File: src/rtl/uart_pkg.sv
// uart_pkg: shared types and constant helpers for the UART transmitter
// (and the future receiver).
package uart_pkg;

  // Transmitter FSM states; ST_PARITY is only visited when parity is built in.
  typedef enum logic [2:0] {
    ST_IDLE,
    ST_START,
    ST_DATA,
    ST_PARITY,
    ST_STOP
  } uart_state_e;

  // Minimum index width able to count 0..value-1 (never less than 1 bit).
  function automatic int clog2(input int value);
    int w;
    w = 1;
    for (int k = 1; k < 32; k++) begin
      if ((1 << k) < value) w = k + 1;
    end
    return w;
  endfunction

  // Clocks occupied by one complete frame on the line.
  function automatic int frame_clks(input int data_w, input int p,
                                    input int stop_bits, input int clks_per_bit);
    return (1 + data_w + p + stop_bits) * clks_per_bit;
  endfunction

endpackage

File: src/rtl/uart_baud_gen.sv
// uart_baud_gen: bit-period counter. Counts 0..CLKS_PER_BIT-1, wraps by itself
// at the end of each bit and can be held at zero with i_clr.
module uart_baud_gen
  import uart_pkg::*;
#(
  parameter int CLKS_PER_BIT = 16,
  parameter int CNT_W        = clog2(CLKS_PER_BIT)
) (
  input  logic             clk,
  input  logic             rst,
  input  logic             i_clr,
  output logic [CNT_W-1:0] o_count,
  output logic             o_bit_end
);

  logic [CNT_W-1:0] r_count;

  assign o_count   = r_count;
  assign o_bit_end = (r_count == CNT_W'(CLKS_PER_BIT - 1));

  // Free-running bit counter, restarted at every bit boundary or while cleared.
  always_ff @(posedge clk or negedge rst) begin
    if (!rst) begin
      r_count <= '0;
    end else if (i_clr || o_bit_end) begin
      r_count <= '0;
    end else begin
      r_count <= r_count + 1'b1;
    end
  end

endmodule

File: src/rtl/uart_tx_gen.sv
// uart_tx_gen: parametrised UART transmitter with a one-word holding register
// so back-to-back frames leave no idle gap on the line.
// Optional feature: define UART_TX_PARITY_EN to insert a parity bit after the
// data bits (even/odd selected per word by parity_odd).
module uart_tx_gen
  import uart_pkg::*;
#(
  parameter int DATA_W       = 8,
  parameter int CLKS_PER_BIT = 16,
  parameter int STOP_BITS    = 1,
  parameter int LSB_FIRST    = 1
) (
  input  logic              clk,
  input  logic              rst,
  input  logic              load,
  input  logic [DATA_W-1:0] tx_data,
  input  logic              parity_odd,
  output logic              ready,
  output logic              serial_out,
  output logic              parallel_in_active,
  output logic              done
);

  localparam int BIT_W = clog2(DATA_W);
  localparam int CNT_W = clog2(CLKS_PER_BIT);

  uart_state_e       r_state;
  logic [DATA_W-1:0] r_shift;
  logic [BIT_W-1:0]  r_bit_idx;
  logic              r_stop_idx;
  logic [DATA_W-1:0] r_hold;
  logic              r_hold_full;
  logic              r_ready;
  logic              r_serial;
  logic              r_active;
  logic              r_done;

`ifdef UART_TX_PARITY_EN
  logic              r_hold_par_odd;
  logic              r_par_bit;
`else
  logic              w_unused;
  assign w_unused = parity_odd;
`endif

  logic [CNT_W-1:0]  w_count;
  logic              w_bit_end;
  logic              w_baud_clr;
  logic              w_last_stop;
  logic              w_drain;
  logic              w_accept;
  logic              w_done_next;
  logic              w_head;
  logic [DATA_W-1:0] w_shift_next;

  assign ready              = r_ready;
  assign serial_out         = r_serial;
  assign parallel_in_active = r_active;
  assign done               = r_done;

  // The line idles in IDLE, so the counter sits at zero and the start bit
  // always gets a full period.
  assign w_baud_clr = (r_state == ST_IDLE);

  uart_baud_gen #(
    .CLKS_PER_BIT(CLKS_PER_BIT),
    .CNT_W       (CNT_W)
  ) u_baud (
    .clk      (clk),
    .rst      (rst),
    .i_clr    (w_baud_clr),
    .o_count  (w_count),
    .o_bit_end(w_bit_end)
  );

  assign w_last_stop = (r_stop_idx == 1'(STOP_BITS - 1));

  // Held word moves to the shifter from IDLE, or straight from the end of the
  // final stop bit so the next start bit follows with no gap.
  assign w_drain = r_hold_full &&
                   ((r_state == ST_IDLE) ||
                    ((r_state == ST_STOP) && w_bit_end && w_last_stop));

  assign w_accept = load && r_ready;

  // done is registered, so it is armed one clock before the final stop cycle.
  assign w_done_next = (r_state == ST_STOP) && w_last_stop &&
                       (w_count == CNT_W'(CLKS_PER_BIT - 2));

  // Next bit to put on the line and the shifter after it has been consumed.
  assign w_head       = (LSB_FIRST != 0) ? r_shift[0] : r_shift[DATA_W-1];
  assign w_shift_next = (LSB_FIRST != 0) ? (r_shift >> 1) : (r_shift << 1);

  // Holding register: capture on accepted load, release when drained.
  always_ff @(posedge clk or negedge rst) begin
    if (!rst) begin
      r_hold      <= '0;
      r_hold_full <= 1'b0;
      r_ready     <= 1'b1;
`ifdef UART_TX_PARITY_EN
      r_hold_par_odd <= 1'b0;
`endif
    end else if (w_accept) begin
      r_hold      <= tx_data;
      r_hold_full <= 1'b1;
      r_ready     <= 1'b0;
`ifdef UART_TX_PARITY_EN
      r_hold_par_odd <= parity_odd;
`endif
    end else if (w_drain) begin
      r_hold_full <= 1'b0;
      r_ready     <= 1'b1;
    end
  end

  // Frame sequencer with registered line, activity and done outputs.
  always_ff @(posedge clk or negedge rst) begin
    if (!rst) begin
      r_state    <= ST_IDLE;
      r_shift    <= '0;
      r_bit_idx  <= '0;
      r_stop_idx <= 1'b0;
      r_serial   <= 1'b1;
      r_active   <= 1'b0;
      r_done     <= 1'b0;
`ifdef UART_TX_PARITY_EN
      r_par_bit  <= 1'b0;
`endif
    end else begin
      r_done <= w_done_next;
      case (r_state)
        ST_IDLE: begin
          if (w_drain) begin
            r_state  <= ST_START;
            r_shift  <= r_hold;
            r_serial <= 1'b0;
            r_active <= 1'b1;
`ifdef UART_TX_PARITY_EN
            r_par_bit <= (^r_hold) ^ r_hold_par_odd;
`endif
          end
        end
        ST_START: begin
          if (w_bit_end) begin
            r_state   <= ST_DATA;
            r_bit_idx <= '0;
            r_serial  <= w_head;
            r_shift   <= w_shift_next;
          end
        end
        ST_DATA: begin
          if (w_bit_end) begin
            if (r_bit_idx == BIT_W'(DATA_W - 1)) begin
`ifdef UART_TX_PARITY_EN
              r_state  <= ST_PARITY;
              r_serial <= r_par_bit;
`else
              r_state    <= ST_STOP;
              r_serial   <= 1'b1;
              r_stop_idx <= 1'b0;
`endif
            end else begin
              r_bit_idx <= r_bit_idx + 1'b1;
              r_serial  <= w_head;
              r_shift   <= w_shift_next;
            end
          end
        end
        ST_PARITY: begin
          if (w_bit_end) begin
            r_state    <= ST_STOP;
            r_serial   <= 1'b1;
            r_stop_idx <= 1'b0;
          end
        end
        ST_STOP: begin
          if (w_bit_end) begin
            if (w_last_stop) begin
              if (r_hold_full) begin
                r_state  <= ST_START;
                r_shift  <= r_hold;
                r_serial <= 1'b0;
`ifdef UART_TX_PARITY_EN
                r_par_bit <= (^r_hold) ^ r_hold_par_odd;
`endif
              end else begin
                r_state  <= ST_IDLE;
                r_serial <= 1'b1;
                r_active <= 1'b0;
              end
            end else begin
              r_stop_idx <= 1'b1;
            end
          end
        end
        default: begin
          r_state  <= ST_IDLE;
          r_serial <= 1'b1;
          r_active <= 1'b0;
        end
      endcase
    end
  end

endmodule

File: config.mk
export PLATFORM = ihp-sg13g2
export DESIGN_NAME = uart_tx_gen
export DESIGN_NICKNAME = d
export VERILOG_FILES = /design/src/rtl/uart_pkg.sv /design/src/rtl/uart_baud_gen.sv /design/src/rtl/uart_tx_gen.sv
export SDC_FILE = /design/constraint.sdc
export NUM_CORES = 1
export LEC_CHECK = 0
export ABC_AREA = 1
export BUFFER_PORTS_ARGS = -buffer_cell sg13g2_buf_2
export CAP_MARGIN = 25
export CORE_AREA = 25 25 137 140
export DETAILED_ROUTE_END_ITERATION = 16
export DIE_AREA = 0 0 162 165
export MAX_ROUTING_LAYER = Metal4
export PLACE_DENSITY_LB_ADDON = 0.05
export SLEW_MARGIN = 20
export SYNTH_ARGS = -nofsm -noshare
export SYNTH_HDL_FRONTEND = slang
export SYNTH_HIERARCHICAL = 1
export SYNTH_SLANG_ARGS = --single-unit
File: constraint.sdc
create_clock -name clk -period 3.8 [get_ports clk]
set_clock_uncertainty 0.15 [all_clocks]
set_input_delay 0 -clock clk [delete_from_list [all_inputs] [get_ports clk]]
set_output_delay 0 -clock clk [all_outputs]
set_load 0.02 [all_outputs]
File: ihp-sg13g2_excerpts/config.mk
# From ihp-sg13g2/config.mk (excerpt)
# A value set with ?= is a default, which the design's own settings replace.
export DONT_USE_CELLS += \
sg13g2_lgcp_1 \
sg13g2_sighold \
sg13g2_slgcp_1 \
sg13g2_dfrbp_2
export CORE_MARGIN ?= 17.5
export PLACE_DENSITY ?= 0.65
export MIN_ROUTING_LAYER    ?= Metal2
export MAX_ROUTING_LAYER    ?= Metal5
File: ihp-sg13g2_excerpts/tech.lef
# From ihp-sg13g2/lef/sg13g2_tech.lef (excerpt)
LAYER Metal1
  TYPE ROUTING ;
  DIRECTION HORIZONTAL ;
  PITCH 0.42 ;
  WIDTH 0.16 ;
END Metal1
LAYER Metal2
  TYPE ROUTING ;
  DIRECTION VERTICAL ;
  PITCH 0.48 ;
  WIDTH 0.20 ;
END Metal2
LAYER Metal3
  TYPE ROUTING ;
  DIRECTION HORIZONTAL ;
  PITCH 0.42 ;
  WIDTH 0.20 ;
END Metal3
LAYER Metal4
  TYPE ROUTING ;
  DIRECTION VERTICAL ;
  PITCH 0.48 ;
  WIDTH 0.20 ;
END Metal4
LAYER Metal5
  TYPE ROUTING ;
  DIRECTION HORIZONTAL ;
  PITCH 0.42 ;
  WIDTH 0.20 ;
END Metal5
# From ihp-sg13g2/lef/sg13g2_stdcell.lef (excerpt)
SITE CoreSite
  CLASS CORE ;
  SIZE 0.48 BY 3.78 ;
END CoreSite
File: ihp-sg13g2_excerpts/setRC.tcl
# From ihp-sg13g2/setRC.tcl (excerpt)
# kohm/um and pF/um, for estimates until the routed wires are extracted.
set_layer_rc -layer Metal2 -resistance 2.53519E-03 -capacitance 1.69121E-04
set_layer_rc -layer Metal3 -resistance 1.54329E-03 -capacitance 1.82832E-04
set_layer_rc -layer Metal4 -resistance 6.31424E-04 -capacitance 1.66454E-04
set_layer_rc -layer Metal5 -resistance 6.84051E-04 -capacitance 8.57431E-05
set_wire_rc -signal -resistance 2.07259E-03 -capacitance 1.73072E-04
set_wire_rc -clock -resistance 2.48603E-03 -capacitance 1.44812E-04
File: ihp-sg13g2_excerpts/cells.lib
/* Parts of the Liberty data used for synthesis and timing (excerpt, values as in the source). It
   holds, for a selection of cell families, the type with the most instances after synthesis of the
   first run. Some cells of the worst setup path after synthesis of the first run are included. Some
   of that path's arcs have their delay table, with only the index points near the path's slews and
   loads. Of an arc's conditions, only those that set its delay on the path are kept. Everything
   else is left out. */
/* ihp-sg13g2/lib/sg13g2_stdcell_typ_1p20V_25C.lib */
library (sg13g2_stdcell_typ_1p20V_25C) {
  delay_model : table_lookup;
  capacitive_load_unit (1,pf);
  leakage_power_unit : "1pW";
  time_unit : "1ns";
  voltage_unit : "1V";
  nom_temperature : 25;
  nom_voltage : 1.2;
  operating_conditions (sg13g2_stdcell_typ_1p20V_25C) {
    process : 1;
    temperature : 25;
    voltage : 1.2;
  }
  lu_table_template (TIMING_DELAY_7x7ds1) {
    variable_1 : input_net_transition;
    variable_2 : total_output_net_capacitance;
  }
  cell (sg13g2_a221oi_1) {
    area : 14.5152;
    pin (Y) {
      direction : "output";
      function : "!((A1*A2)+(B1*B2)+C1)";
      timing () {
        related_pin : "B1";
        timing_sense : negative_unate;
        timing_type : combinational;
        when : "(A1 * !A2 * B2 * !C1)";
        cell_rise (TIMING_DELAY_7x7ds1) {
          index_1 ("0.0186, 0.0966");
          index_2 ("0.001, 0.0234, 0.039");
          values ( \
            "0.0954356, 0.296232, 0.433787", \
            "0.122105, 0.32595, 0.464102" \
          );
        }
      }
    }
    pin (A1) {
      direction : "input";
      capacitance : 0.00296655;
    }
    pin (A2) {
      direction : "input";
      capacitance : 0.00300247;
    }
    pin (B1) {
      direction : "input";
      capacitance : 0.00292453;
    }
    pin (B2) {
      direction : "input";
      capacitance : 0.00302059;
    }
    pin (C1) {
      direction : "input";
      capacitance : 0.0028559;
    }
  }
  cell (sg13g2_and4_1) {
    area : 14.5152;
    pin (X) {
      direction : "output";
      function : "(A*B*C*D)";
      timing () {
        related_pin : "B";
        timing_sense : positive_unate;
        timing_type : combinational;
        cell_rise (TIMING_DELAY_7x7ds1) {
          index_1 ("0.0186, 0.0966, 0.174");
          index_2 ("0.001, 0.0234");
          values ( \
            "0.127583, 0.210797", \
            "0.157046, 0.240545", \
            "0.18056, 0.26552" \
          );
        }
      }
    }
    pin (A) {
      direction : "input";
      capacitance : 0.00236977;
    }
    pin (B) {
      direction : "input";
      capacitance : 0.00249579;
    }
    pin (C) {
      direction : "input";
      capacitance : 0.00249119;
    }
    pin (D) {
      direction : "input";
      capacitance : 0.00249915;
    }
  }
  cell (sg13g2_dfrbpq_1) {
    area : 48.9888;
    cell_leakage_power : 510.516;
    pin (Q) {
      direction : "output";
      function : "IQ";
      timing () {
        related_pin : "CLK";
        timing_sense : non_unate;
        timing_type : rising_edge;
        cell_fall (TIMING_DELAY_7x7ds1) {
          index_1 ("0.0186, 0.0966");
          index_2 ("0.001, 0.0234");
          values ( \
            "0.154285, 0.209118", \
            "0.191894, 0.246853" \
          );
        }
      }
    }
    pin (CLK) {
      direction : "input";
      capacitance : 0.00276968;
    }
    pin (D) {
      direction : "input";
      capacitance : 0.00141962;
    }
    pin (RESET_B) {
      direction : "input";
      capacitance : 0.00508666;
    }
    ff (IQ,IQN) {
      clear : "RESET_B'";
      clocked_on : "CLK";
      next_state : "D";
    }
  }
  cell (sg13g2_inv_1) {
    area : 5.4432;
    cell_leakage_power : 63.0032;
    pin (Y) {
      direction : "output";
      function : "!(A)";
      timing () {
        related_pin : "A";
        timing_sense : negative_unate;
        timing_type : combinational;
        cell_rise (TIMING_DELAY_7x7ds1) {
          index_1 ("0.0186, 0.0966");
          index_2 ("0.001, 0.0234, 0.039");
          values ( \
            "0.0205647, 0.0848969, 0.128137", \
            "0.0398334, 0.127379, 0.172342" \
          );
        }
      }
    }
    pin (A) {
      direction : "input";
      capacitance : 0.00286745;
    }
  }
  cell (sg13g2_nand2_1) {
    area : 7.2576;
    pin (Y) {
      direction : "output";
      function : "!(A*B)";
      timing () {
        related_pin : "A";
        timing_sense : negative_unate;
        timing_type : combinational;
        cell_fall (TIMING_DELAY_7x7ds1) {
          index_1 ("0.0186, 0.0966");
          index_2 ("0.001, 0.0234, 0.039");
          values ( \
            "0.0301493, 0.124142, 0.187883", \
            "0.0529312, 0.165599, 0.230177" \
          );
        }
      }
    }
    pin (A) {
      direction : "input";
      capacitance : 0.00288593;
    }
    pin (B) {
      direction : "input";
      capacitance : 0.00297812;
    }
  }
  cell (sg13g2_nor2_1) {
    area : 7.2576;
    cell_leakage_power : 82.9235;
    pin (Y) {
      direction : "output";
      function : "!(A+B)";
      timing () {
        related_pin : "A";
        timing_sense : negative_unate;
        timing_type : combinational;
        cell_rise (TIMING_DELAY_7x7ds1) {
          index_1 ("0.0186, 0.0966");
          index_2 ("0.001, 0.0234");
          values ( \
            "0.0419479, 0.172917", \
            "0.0656106, 0.20404" \
          );
        }
      }
    }
    pin (A) {
      direction : "input";
      capacitance : 0.00304068;
    }
    pin (B) {
      direction : "input";
      capacitance : 0.00291906;
    }
  }
}
**Cells and area after synthesis of the first run, for the excerpt's cell types**

Instances and area:

| library cell | number | total area (µm²) |
|---|---|---|
| dfrbpq_1 | 88 | 4311.0 |
| inv_1 | 85 | 462.7 |
| nor2_1 | 70 | 508.0 |
| nand2_1 | 53 | 384.7 |
| a221oi_1 | 2 | 29.0 |
| and4_1 | 2 | 29.0 |
| types not in the excerpt (21) | 209 | 2153.5 |
| total | 509 | 7878.0 |

**Cell delays on the worst setup path before layout of the first run**

Ideal clock, no wire load.

- Path kind: register -> register
- Clock arrival at the launching flip-flop: 0.0000 ns

Arcs:

| library cell | pins | transitions | input slew (ns) | fanout | load capacitance (pF) | cell delay (ns) |
|---|---|---|---|---|---|---|
| dfrbpq_1 | CLK -> Q | rise -> fall | 0.0000 | 3 | 0.0088 | 0.1645 |
| inv_1 | A -> Y | fall -> rise | 0.0370 | 4 | 0.0121 | 0.0596 |
| nand4_1 | D -> Y | rise -> fall | 0.0593 | 1 | 0.0027 | 0.1104 |
| nor4_1 | D -> Y | fall -> rise | 0.0719 | 1 | 0.0025 | 0.1065 |
| and4_1 | B -> X | rise -> rise | 0.1108 | 1 | 0.0025 | 0.1671 |
| and4_1 | B -> X | rise -> rise | 0.0388 | 4 | 0.0116 | 0.1747 |
| inv_1 | A -> Y | rise -> fall | 0.0724 | 4 | 0.0121 | 0.0682 |
| nor2_1 | A -> Y | fall -> rise | 0.0522 | 1 | 0.0027 | 0.0625 |
| nor2b_2 | B_N -> Y | rise -> rise | 0.0594 | 6 | 0.0170 | 0.1459 |
| inv_1 | A -> Y | rise -> fall | 0.0896 | 4 | 0.0114 | 0.0731 |
| nor2_1 | B -> Y | fall -> rise | 0.0534 | 3 | 0.0089 | 0.0941 |
| nand2_1 | A -> Y | rise -> fall | 0.0957 | 2 | 0.0057 | 0.0761 |
| nor2_1 | B -> Y | fall -> rise | 0.0575 | 3 | 0.0089 | 0.0959 |
| inv_1 | A -> Y | rise -> fall | 0.0968 | 1 | 0.0028 | 0.0462 |
| nor2_1 | B -> Y | fall -> rise | 0.0304 | 2 | 0.0059 | 0.0682 |
| inv_1 | A -> Y | rise -> fall | 0.0687 | 2 | 0.0059 | 0.0476 |
| a221oi_1 | B1 -> Y | fall -> rise | 0.0338 | 1 | 0.0014 | 0.1043 |

- Data arrival time: 1.6649 ns
- Required time: 3.5119 ns
- Path slack: 1.8470 ns

==> metrics.csv, run 1 <==
metric;value;unit
CTS tree;done;
CTS Buffer Depth;2;
register area share after synthesis;0.547;
Initial Util;0.624;
Yosys top cell by area;dfrbpq_1;
Buf+Inv Stages, Crit Path;6;
maximum vdd drop;2.85;mV
CP max stage delay;0.22;ns
final net count;581;
Tot Pwr;1.90;mW
routed vias/inst;6.00;
share of cells above drive strength 1;0.0783;
most common cell in the netlist;dfrbpq_1;
RSZ-0062 raised after global routing;false;
post-route insts no fill;575;
core area;0.0126;mm^2
Worst setup startpoint;u_baud/o_count[16];
cell leakage power;293;nW
drt wl/cell;19.6;um
Unique masters post-synth;27;
slew at the pin with the worst max-slew slack;0.367;ns
CTS HTree Levels;4;
syn nets;521;
Overflow after GRT;0;
n_diodes;0;
drt pass-1 iters;4;
max-cap violations;0;
failing checks;fanout limit;
total wire length;11300;um
Post-CTS Setup Inserts;0;
drt first-iter violations;210;
Non-Filler Cell Area, Final;0.00874;mm^2
pin count of the biggest net entering global routing;17;
Post-synth top cells;dfrbpq_1, inv_1, nor2_1;
Critical Path RT;3.84;ns
mux share of post-synthesis cell area;0.0207;
initial antenna violation count;0;
simple-gate share of the synthesized area;0.291;
CTS Hold Bufs;11;
Startpoint Class;flop;
Synth area leaders;dfrbpq_1, nor2_1, inv_1;
Reg2Reg Launch Point;u_baud/o_count[16];
Routed Antenna Nets;0;
CTS resizes;0;
DP HPWL;8550;um
Well Taps;0;
routed via count;3449;
Clock transition at path regs;0.03;ns
CP endpoint kind;flop;
largest fanout on the critical path;8;
placed cell count;539;
min Tclk post-route;2.66;ns
Worst slew margin;0.854;
DP Area;0.00812;mm^2
Slowest cell on crit path;nor2b_2;
fin. max-slew vios;0;
row count;30;
Max Freq;376;MHz
WS Path Type;reg2reg;
worst-path cell chain;inv_1 > nand4_1 > nor4_1 > and4_1 > and4_1 > inv_1 > nor2_1 > nor2b_2 > buf_1 > inv_1 > nor2_1 > nand2_1 > nor2_1 > inv_1 > nor2_1 > inv_1 > a221oi_1;
hold path start;tx_data[2];
period utilization;0.699;
clock latency on the worst-skew pair;0.33;ns
status;finished with violations;
worst hold path type;in2reg;
final-report setup violation count;0;
Arr. time, crit path;2.70;ns
area of the mapped netlist;0.00788;mm^2
GRT Overall Usage;0.0856;
Final TNS setup;0;ns
chip height;165;um
CTS Root Cell;buf_4;
most frequent cell on the critical path;inv_1;
Num CTS Buffers;17;
pre-CTS WS;1.15;ns
syn_area_per_cell;15.5;um^2
largest family of logic cells by synthesized area;simple AND/OR/NAND/NOR gates;
first-pass GRT wire length;19400;um
dominant synthesized flop cell;dfrbpq_1;
Residual DRC;0;
area added between synthesis and finish;10.9;%
worst setup margin;1.14;ns
Mapped Cells;509;
Die W;162;um
I/O Buffers;14;
vias in the first global route;3467;
Die ar.;0.0267;mm^2
Pwr per Cell Area;217;mW/mm^2
io pins;16;
#FFs+latches synth;88;
max-fanout violation count;1;
synth warn;4;
RePlAce Congestion;0.561;
crit-path leading delay family;simple AND/OR/NAND/NOR gates;
xor-xnor portion of the synthesized cell area;0.00369;
compound-cell area share of the yosys netlist;0.0705;
share of the synthesized area in the top cell type;0.547;
Clock Sinks;88;
Final Hold Vio Count;0;
final timing paths:
path                                       to  slack, ns  depth (start not counted)
max                              r_bit_idx[5]       1.14                         17
max reg2reg                      r_bit_idx[5]       1.14                         17
min                                 r_hold[2]       0.07                          3
min in group asynchronous  u_baud/o_count[29]       0.09                          2
min reg2reg                        r_shift[1]       0.15                          2
max in group asynchronous   u_baud/o_count[9]       2.49                          6
through the flow:
| stage | hold slack, ns | util |
|---|---|---|
| after global placement | 0.0436 | 0.643 |
| after global routing | 0.0563 | 0.692 |
| final | 0.0723 | 0.692 |
| after detailed placement | 0.0431 | 0.643 |
| after floorplan | -0.0530 | - |
| after CTS | 0.0613 | 0.692 |
power by group:
group	internal, mW	total, mW	switching, mW
clock	0.323	0.550	0.227
sequential	1.28	1.30	0.0114
combinational	0.0298	0.0499	0.0201
total	1.64	1.90	0.258
placed cells by master (no fill, tap or decap), drive strengths merged, types with 3 or more instances in the layout:
cell          n
dfrbpq       88
inv          94
a21oi        13
nor3         51
nand3b        3
nor2         70
nor2b         9
nand2b        3
mux2          9
and2         10
o21ai        36
nand2        56
nor4         20
a22oi         4
dlygate4sd3  11
nand3        15
nand4        15
buf          55
a21o          3
layout make-up:
| cell class | count | area (um^2) |
|---|---|---|
| inverters | 86 | 470 |
| repair buffers | 49 | 481 |
| clock inverters | 8 | 43.5 |
| fillers | 590 | 3890 |
| flip-flops and latches | 88 | 4310 |
| multi-input cells | 327 | 3040 |
| clock buffers | 17 | 392 |
layer usage:
layer,GRT usage,vias up,wire length (um)
Metal1,-,1885,-
Metal2,0.163,1527,6400
Metal3,0.0918,37,4720
Metal4,0,0,162
Metal5,-,-,0
flip-flops by register name, summed over array words and instances (netlist names):
| signal | count |
|---|---|
| parallel_in_active | 1 |
| r_state | 3 |
| r_shift | 8 |
| r_hold_full | 1 |
| r_hold | 8 |
| r_bit_idx | 32 |
| done | 1 |
| u_baud/o_count | 32 |
| serial_out | 1 |
| ready | 1 |
cell families (layout without fill, tap and decap cells):
logic type,Yosys count,in the layout
compound gates,58,58
mux,9,9
xor+xnor,2,2
flops,88,88
buf+inv,94,160
simple gates,258,258
worst register-to-register path, delay by kind of cell (launching register included):
kind,cells,stage delay [ns]
buffers and inverters,6,0.63
AO/OA/AOI/OAI,1,0.12
AND/OR/NAND/NOR,10,1.43
flip-flops,1,0.19
Power figures use the tool's default switching activity.
==> run 2, diff against run 1 <==
- CORE_AREA: 25 25 137 140 -> 25 25 146 149
- DIE_AREA: 0 0 162 165 -> 0 0 171 174
- clock period: 3.8 -> 2.3 ns (I/O delays scaled with it)
==> run 2 against run 1 <==
Compared with the run above:
- the run still ends with fanout limit unresolved
- total power increased by 66%
- first-iteration DRC count decreased by 18%
- utilization decreased by 8.2 points
- worst hold slack improved by 0.0043 ns
- critical endpoint is now r_bit_idx[31]
- largest power group unchanged
==> metrics.csv, run 2 (synthesis gave the netlist of run 1 again) <==
metric;value;unit
status;finished with violations;
failing checks;fanout limit;
drt pass-1 iters;4;
final-report setup violation count;0;
Buf+Inv Stages, Crit Path;3;
Final TNS setup;0;ns
Initial Util;0.541;
routed vias/inst;6.03;
total wire length;11900;um
min Tclk post-route;2.11;ns
worst hold path type;in2reg;
Well Taps;0;
commonest non-fill, non-tap cells in the layout;inv_1, dfrbpq_1, nor2_1, nand2_1, nor3_1;
post-route insts no fill;592;
Residual DRC;0;
first-pass GRT wire length;20400;um
Critical Path RT;2.37;ns
Startpoint Class;flop;
maximum vdd drop;6.29;mV
Die W;171;um
routed via count;3570;
reg2reg setup slack;0.19;ns
GRT Overall Usage;0.0785;
share of cells above drive strength 1;0.0963;
Routed Antenna Nets;0;
CTS tree;done;
period utilization;0.920;
max-fanout violation count;1;
fin. max-slew vios;0;
Worst slew margin;0.834;
Overflow after GRT;0;
slew at the pin with the worst max-slew slack;0.417;ns
CTS Buffer Depth;2;
Pwr per Cell Area;353;mW/mm^2
RSZ-0062 raised after global routing;true;
largest fanout on the critical path;4;
Num CTS Buffers;17;
worst-path cell chain;inv_1 > nand4_1 > nor4_2 > and4_1 > and4_2 > inv_1 > nor2_1 > nor2b_2 > nand4_1 > buf_2 > nor3_2 > nand2_2 > nor2b_2 > nand2_1 > nor2b_1;
Arr. time, crit path;2.19;ns
drt first-iter violations;172;
Tot Pwr;3.14;mW
Reg2Reg Launch Point;u_baud/o_count[16];
CP endpoint kind;flop;
hold path start;tx_data[0];
Clock Sinks;88;
Die ar.;0.0298;mm^2
commonest non-fill, non-tap cell in the layout;inv_1;
cell leakage power;395;nW
initial antenna violation count;0;
drt wl/cell;20.1;um
max-cap violations;0;
final net count;598;
Max Freq;473;MHz
area added between synthesis and finish;12.9;%
core area;0.0146;mm^2
n_diodes;0;
placed cell count;552;
CTS HTree Levels;4;
clock latency on the worst-skew pair;0.34;ns
Slowest cell on crit path;and4_2;
I/O Buffers;14;
io pins;16;
Worst setup startpoint;u_baud/o_count[16];
vias in the first global route;3612;
row count;32;
CP max stage delay;0.21;ns
WS Path Type;reg2reg;
RePlAce Congestion;0.556;
pin count of the biggest net entering global routing;17;
crit-path leading delay family;simple AND/OR/NAND/NOR gates;
CTS Root Cell;buf_4;
DP HPWL;8800;um
Final Hold Vio Count;0;
chip height;174;um
Clock transition at path regs;0.03;ns
==> run 2: cell count changes in the layout (fill, tap and decap cells not counted), sizes merged <==
| cell | before | now |
|---|---|---|
| buf | 55 | 73 |
| dlygate4sd3 | 11 | 10 |
==> run 2: path summary, 6_finish.rpt <==
check / depth (start not counted) / endpoint
max in group asynchronous: 5 / r_bit_idx[24]
worst min register to register: 2 / r_shift[7]
worst min-delay path: 3 / r_hold[0]
worst max-delay path: 15 / r_bit_idx[31]
min in group asynchronous: 3 / r_hold[4]
worst max register to register: 15 / r_bit_idx[31]
==> run 2: routing by layer <==
| metal | vias to the layer above | routed length (um) | GRT usage |
|---|---|---|---|
| Metal5 | - | 0 | - |
| Metal2 | 1587 | 6780 | 0.145 |
| Metal4 | 0 | 171 | 0 |
| Metal3 | 63 | 4930 | 0.0879 |
| Metal1 | 1920 | - | - |
==> run 2: worst register-to-register path: stages (launching register included) <==
cell,delay (ns)
dfrbpq_1,0.20
inv_1,0.08
nand4_1,0.13
nor4_2,0.11
and4_1,0.18
and4_2,0.21
inv_1,0.05
nor2_1,0.06
nor2b_2,0.18
nand4_1,0.13
buf_2,0.11
nor3_2,0.13
nand2_2,0.10
nor2b_2,0.07
nand2_1,0.06
nor2b_1,0.07
==> run 2: power breakdown <==
| group | total (mW) | internal (mW) | switching [mW] |
|---|---|---|---|
| Clock | 0.920 | 0.535 | 0.385 |
| Sequential | 2.14 | 2.12 | 0.0195 |
| Combinational | 0.0766 | 0.0436 | 0.0330 |
==> run 2: layout make-up <==
type	count	area, um^2
multi-input cells	327	3070
repair buffers	66	602
clock buffers	17	392
flip-flops and latches	88	4310
fillers	782	5680
clock inverters	8	43.5
inverters	86	472
==> run 2: what timing repair did <==
item,4_1_cts,5_1_grt
gates resized for setup,0,8
endpoints found under the hold margin,37,0
hold buffers,10,0
setup buffers,0,5
endpoints found under the setup margin,0,25
==> run 2: through the flow <==
step	setup WS (ns)	area [um^2]	utilization	hold slack, ns
after floorplan	0.347	7880	-	-0.0530
after global placement	0.140	8220	0.564	0.0444
after detailed placement	0.0466	8220	0.564	0.0432
after CTS	0.0241	8820	0.605	0.0500
after global routing	-0.0336	8890	0.610	0.0478
final	0.185	8890	0.610	0.0766
==> run 3, diff against run 2 <==
- CELL_PAD_IN_SITES_DETAIL_PLACEMENT: not set -> 1
- CELL_PAD_IN_SITES_GLOBAL_PLACEMENT: not set -> 1
- CORE_AREA: 25 25 146 149 -> 25 25 160 163
- DIE_AREA: 0 0 171 174 -> 0 0 185 188
==> run 3 against run 2 <==
Compared with the run above:
- the flow still finishes with violations (fanout limit)
- sequential power is essentially flat
- sequential cell count is the same
- register-to-register slack worse by 0.06 ns
- design area up 1.8%
- via count increased by 0.50%
- largest power group unchanged
==> metrics.csv, run 3 (synthesis gave the netlist of run 1 again) <==
metric;value;unit
reg2reg setup slack;0.12;ns
Residual DRC;0;
Clock transition at path regs;0.04;ns
clock latency on the worst-skew pair;0.34;ns
Critical Path RT;2.38;ns
CTS Buffer Depth;2;
Max Freq;459;MHz
Worst slew margin;0.835;
power share of the clock group;0.295;
Crit Reg-Reg Endpoint;r_bit_idx[31];
status;finished with violations;
worst hold path type;in2reg;
min Tclk post-route;2.18;ns
routed vias/inst;5.92;
worst setup margin;0.122;ns
Final TNS setup;0;ns
Num CTS Buffers;17;
Logic pwr share;0.025;
first-pass GRT wire length;22900;um
Die W;185;um
drt pass-1 iters;4;
Sequential cell area;0.00432;mm^2
max-fanout violation count;1;
maximum vdd drop;11.3;mV
RSZ-0062 raised after global routing;true;
Initial Util;0.431;
CP endpoint kind;flop;
failing checks;fanout limit;
total wire length;13800;um
Arr. time, crit path;2.26;ns
commonest non-fill, non-tap cell in the layout;inv_1;
Multi-input gate area;0.00309;mm^2
hold slack final;0.0722;ns
Clock Sinks;88;
final core occ;0.495;
cell leakage power;564;nW
vias in the first global route;3880;
sequential power share;0.680;
io pins;16;
drt first-iter violations;152;
commonest non-fill, non-tap cells in the layout;inv_1, dfrbpq_1, nor2_1, nand2_1, buf_1;
WS Path Type;reg2reg;
area added between synthesis and finish;14.9;%
period utilization;0.947;
Fillers;1262;
GRT Overall Usage;0.0770;
Overflow after GRT;0;
P_int;2.70;mW
n_diodes;0;
fin. max-slew vios;0;
Worst R2R Path Depth;15;
DP HPWL;10400;um
chip height;188;um
pin count of the biggest net entering global routing;17;
RePlAce Congestion;0.556;
CTS tree;done;
pre-CTS WS;0.0350;ns
CTS Root Cell;buf_4;
Hold Path Sink;r_hold[7];
CTS HTree Levels;4;
largest fanout on the critical path;4;
core area;0.0183;mm^2
routed via count;3588;
final-report setup violation count;0;
row count;36;
Psw;447;uW
final net count;612;
I/O Buffers;14;
Sw Ratio;0.142;
drt wl/cell;22.8;um
Die ar.;0.0348;mm^2
Reg2Reg Launch Point;u_baud/o_count[18];
Routed Antenna Nets;0;
Startpoint Class;flop;
Hold Path Stages;3;
share of cells above drive strength 1;0.117;
Pwr per Cell Area;348;mW/mm^2
slew at the pin with the worst max-slew slack;0.414;ns
Well Taps;0;
Final Hold Vio Count;0;
hold path start;tx_data[7];
max-cap violations;0;
initial antenna violation count;0;
## run 3: cell count changes in the layout (fill, tap and decap cells not counted), sizes merged
| cell | before | now |
|---|---|---|
| buf | 73 | 87 |
## run 3: how the worst max path moves through the flow
stage / from / end / slack, ns / depth (start not counted)
global placement: u_baud/o_count[16] / r_state[1] / 0.12 / 15
global route: u_baud/o_count[18] / r_bit_idx[31] / -0.07 / 15
CTS: u_baud/o_count[16] / r_bit_idx[5] / 0.02 / 16
floorplan: u_baud/o_count[16] / r_bit_idx[5] / 0.35 / 16
detailed placement: u_baud/o_count[16] / r_bit_idx[5] / 0.04 / 16
finish: u_baud/o_count[18] / r_bit_idx[31] / 0.12 / 15
## run 3: final cells by class
class | instances | area share
Clock buffer | 17 | 0.0433
Clock inverter | 8 | 0.00481
Inverter | 86 | 0.0533
Multi-Input combinational cell | 327 | 0.342
Sequential cell | 88 | 0.477
Timing Repair Buffer | 80 | 0.0796
## run 3: repair_timing
action                                  CTS  global route
hold endpoints to repair                 30             0
endpoints found under the setup margin    0            28
setup buffers                             0             9
hold buffers                             10             0
gates resized for setup                   0            25
## run 3: stage by stage
stage               cells  area [um^2]  power [mW]
global route          606         9050        3.25
finish                606         9050        3.15
detailed placement    562         8290        2.23
floorplan             509         7880        2.19
CTS                   597         8890        3.18
global placement      562         8290        2.23
## run 3: worst max-delay path: stages (launching register included)
cell and delay [ns]:
dfrbpq_2 0.20, inv_2 0.03, nand4_1 0.16, nor4_2 0.15, and4_1 0.17, and4_1 0.18
inv_2 0.04, nor2_2 0.05, nor2b_2 0.13, buf_2 0.10, nand4_1 0.20, nor3_2 0.20
nand2_2 0.11, nor2b_2 0.07, nand2_1 0.05, nor2b_1 0.07
## run 3: metal layers
| metal | GRT usage | vias up | wire length (um) |
|---|---|---|---|
| Metal1 | - | 1951 | - |
| Metal4 | 0 | 0 | 108 |
| Metal3 | 0.0842 | 22 | 5560 |
| Metal5 | - | - | 0 |
| Metal2 | 0.145 | 1615 | 8160 |
## run 3: power groups by stage
stage,logic (mW),registers [mW],clock network (mW)
2_1_floorplan,0.0321,2.16,0
3_3_place_gp,0.0656,2.17,0
3_5_place_dp,0.0669,2.17,0
4_1_cts,0.0773,2.14,0.959
5_1_grt,0.0853,2.14,1.02
6_report,0.0774,2.14,0.930
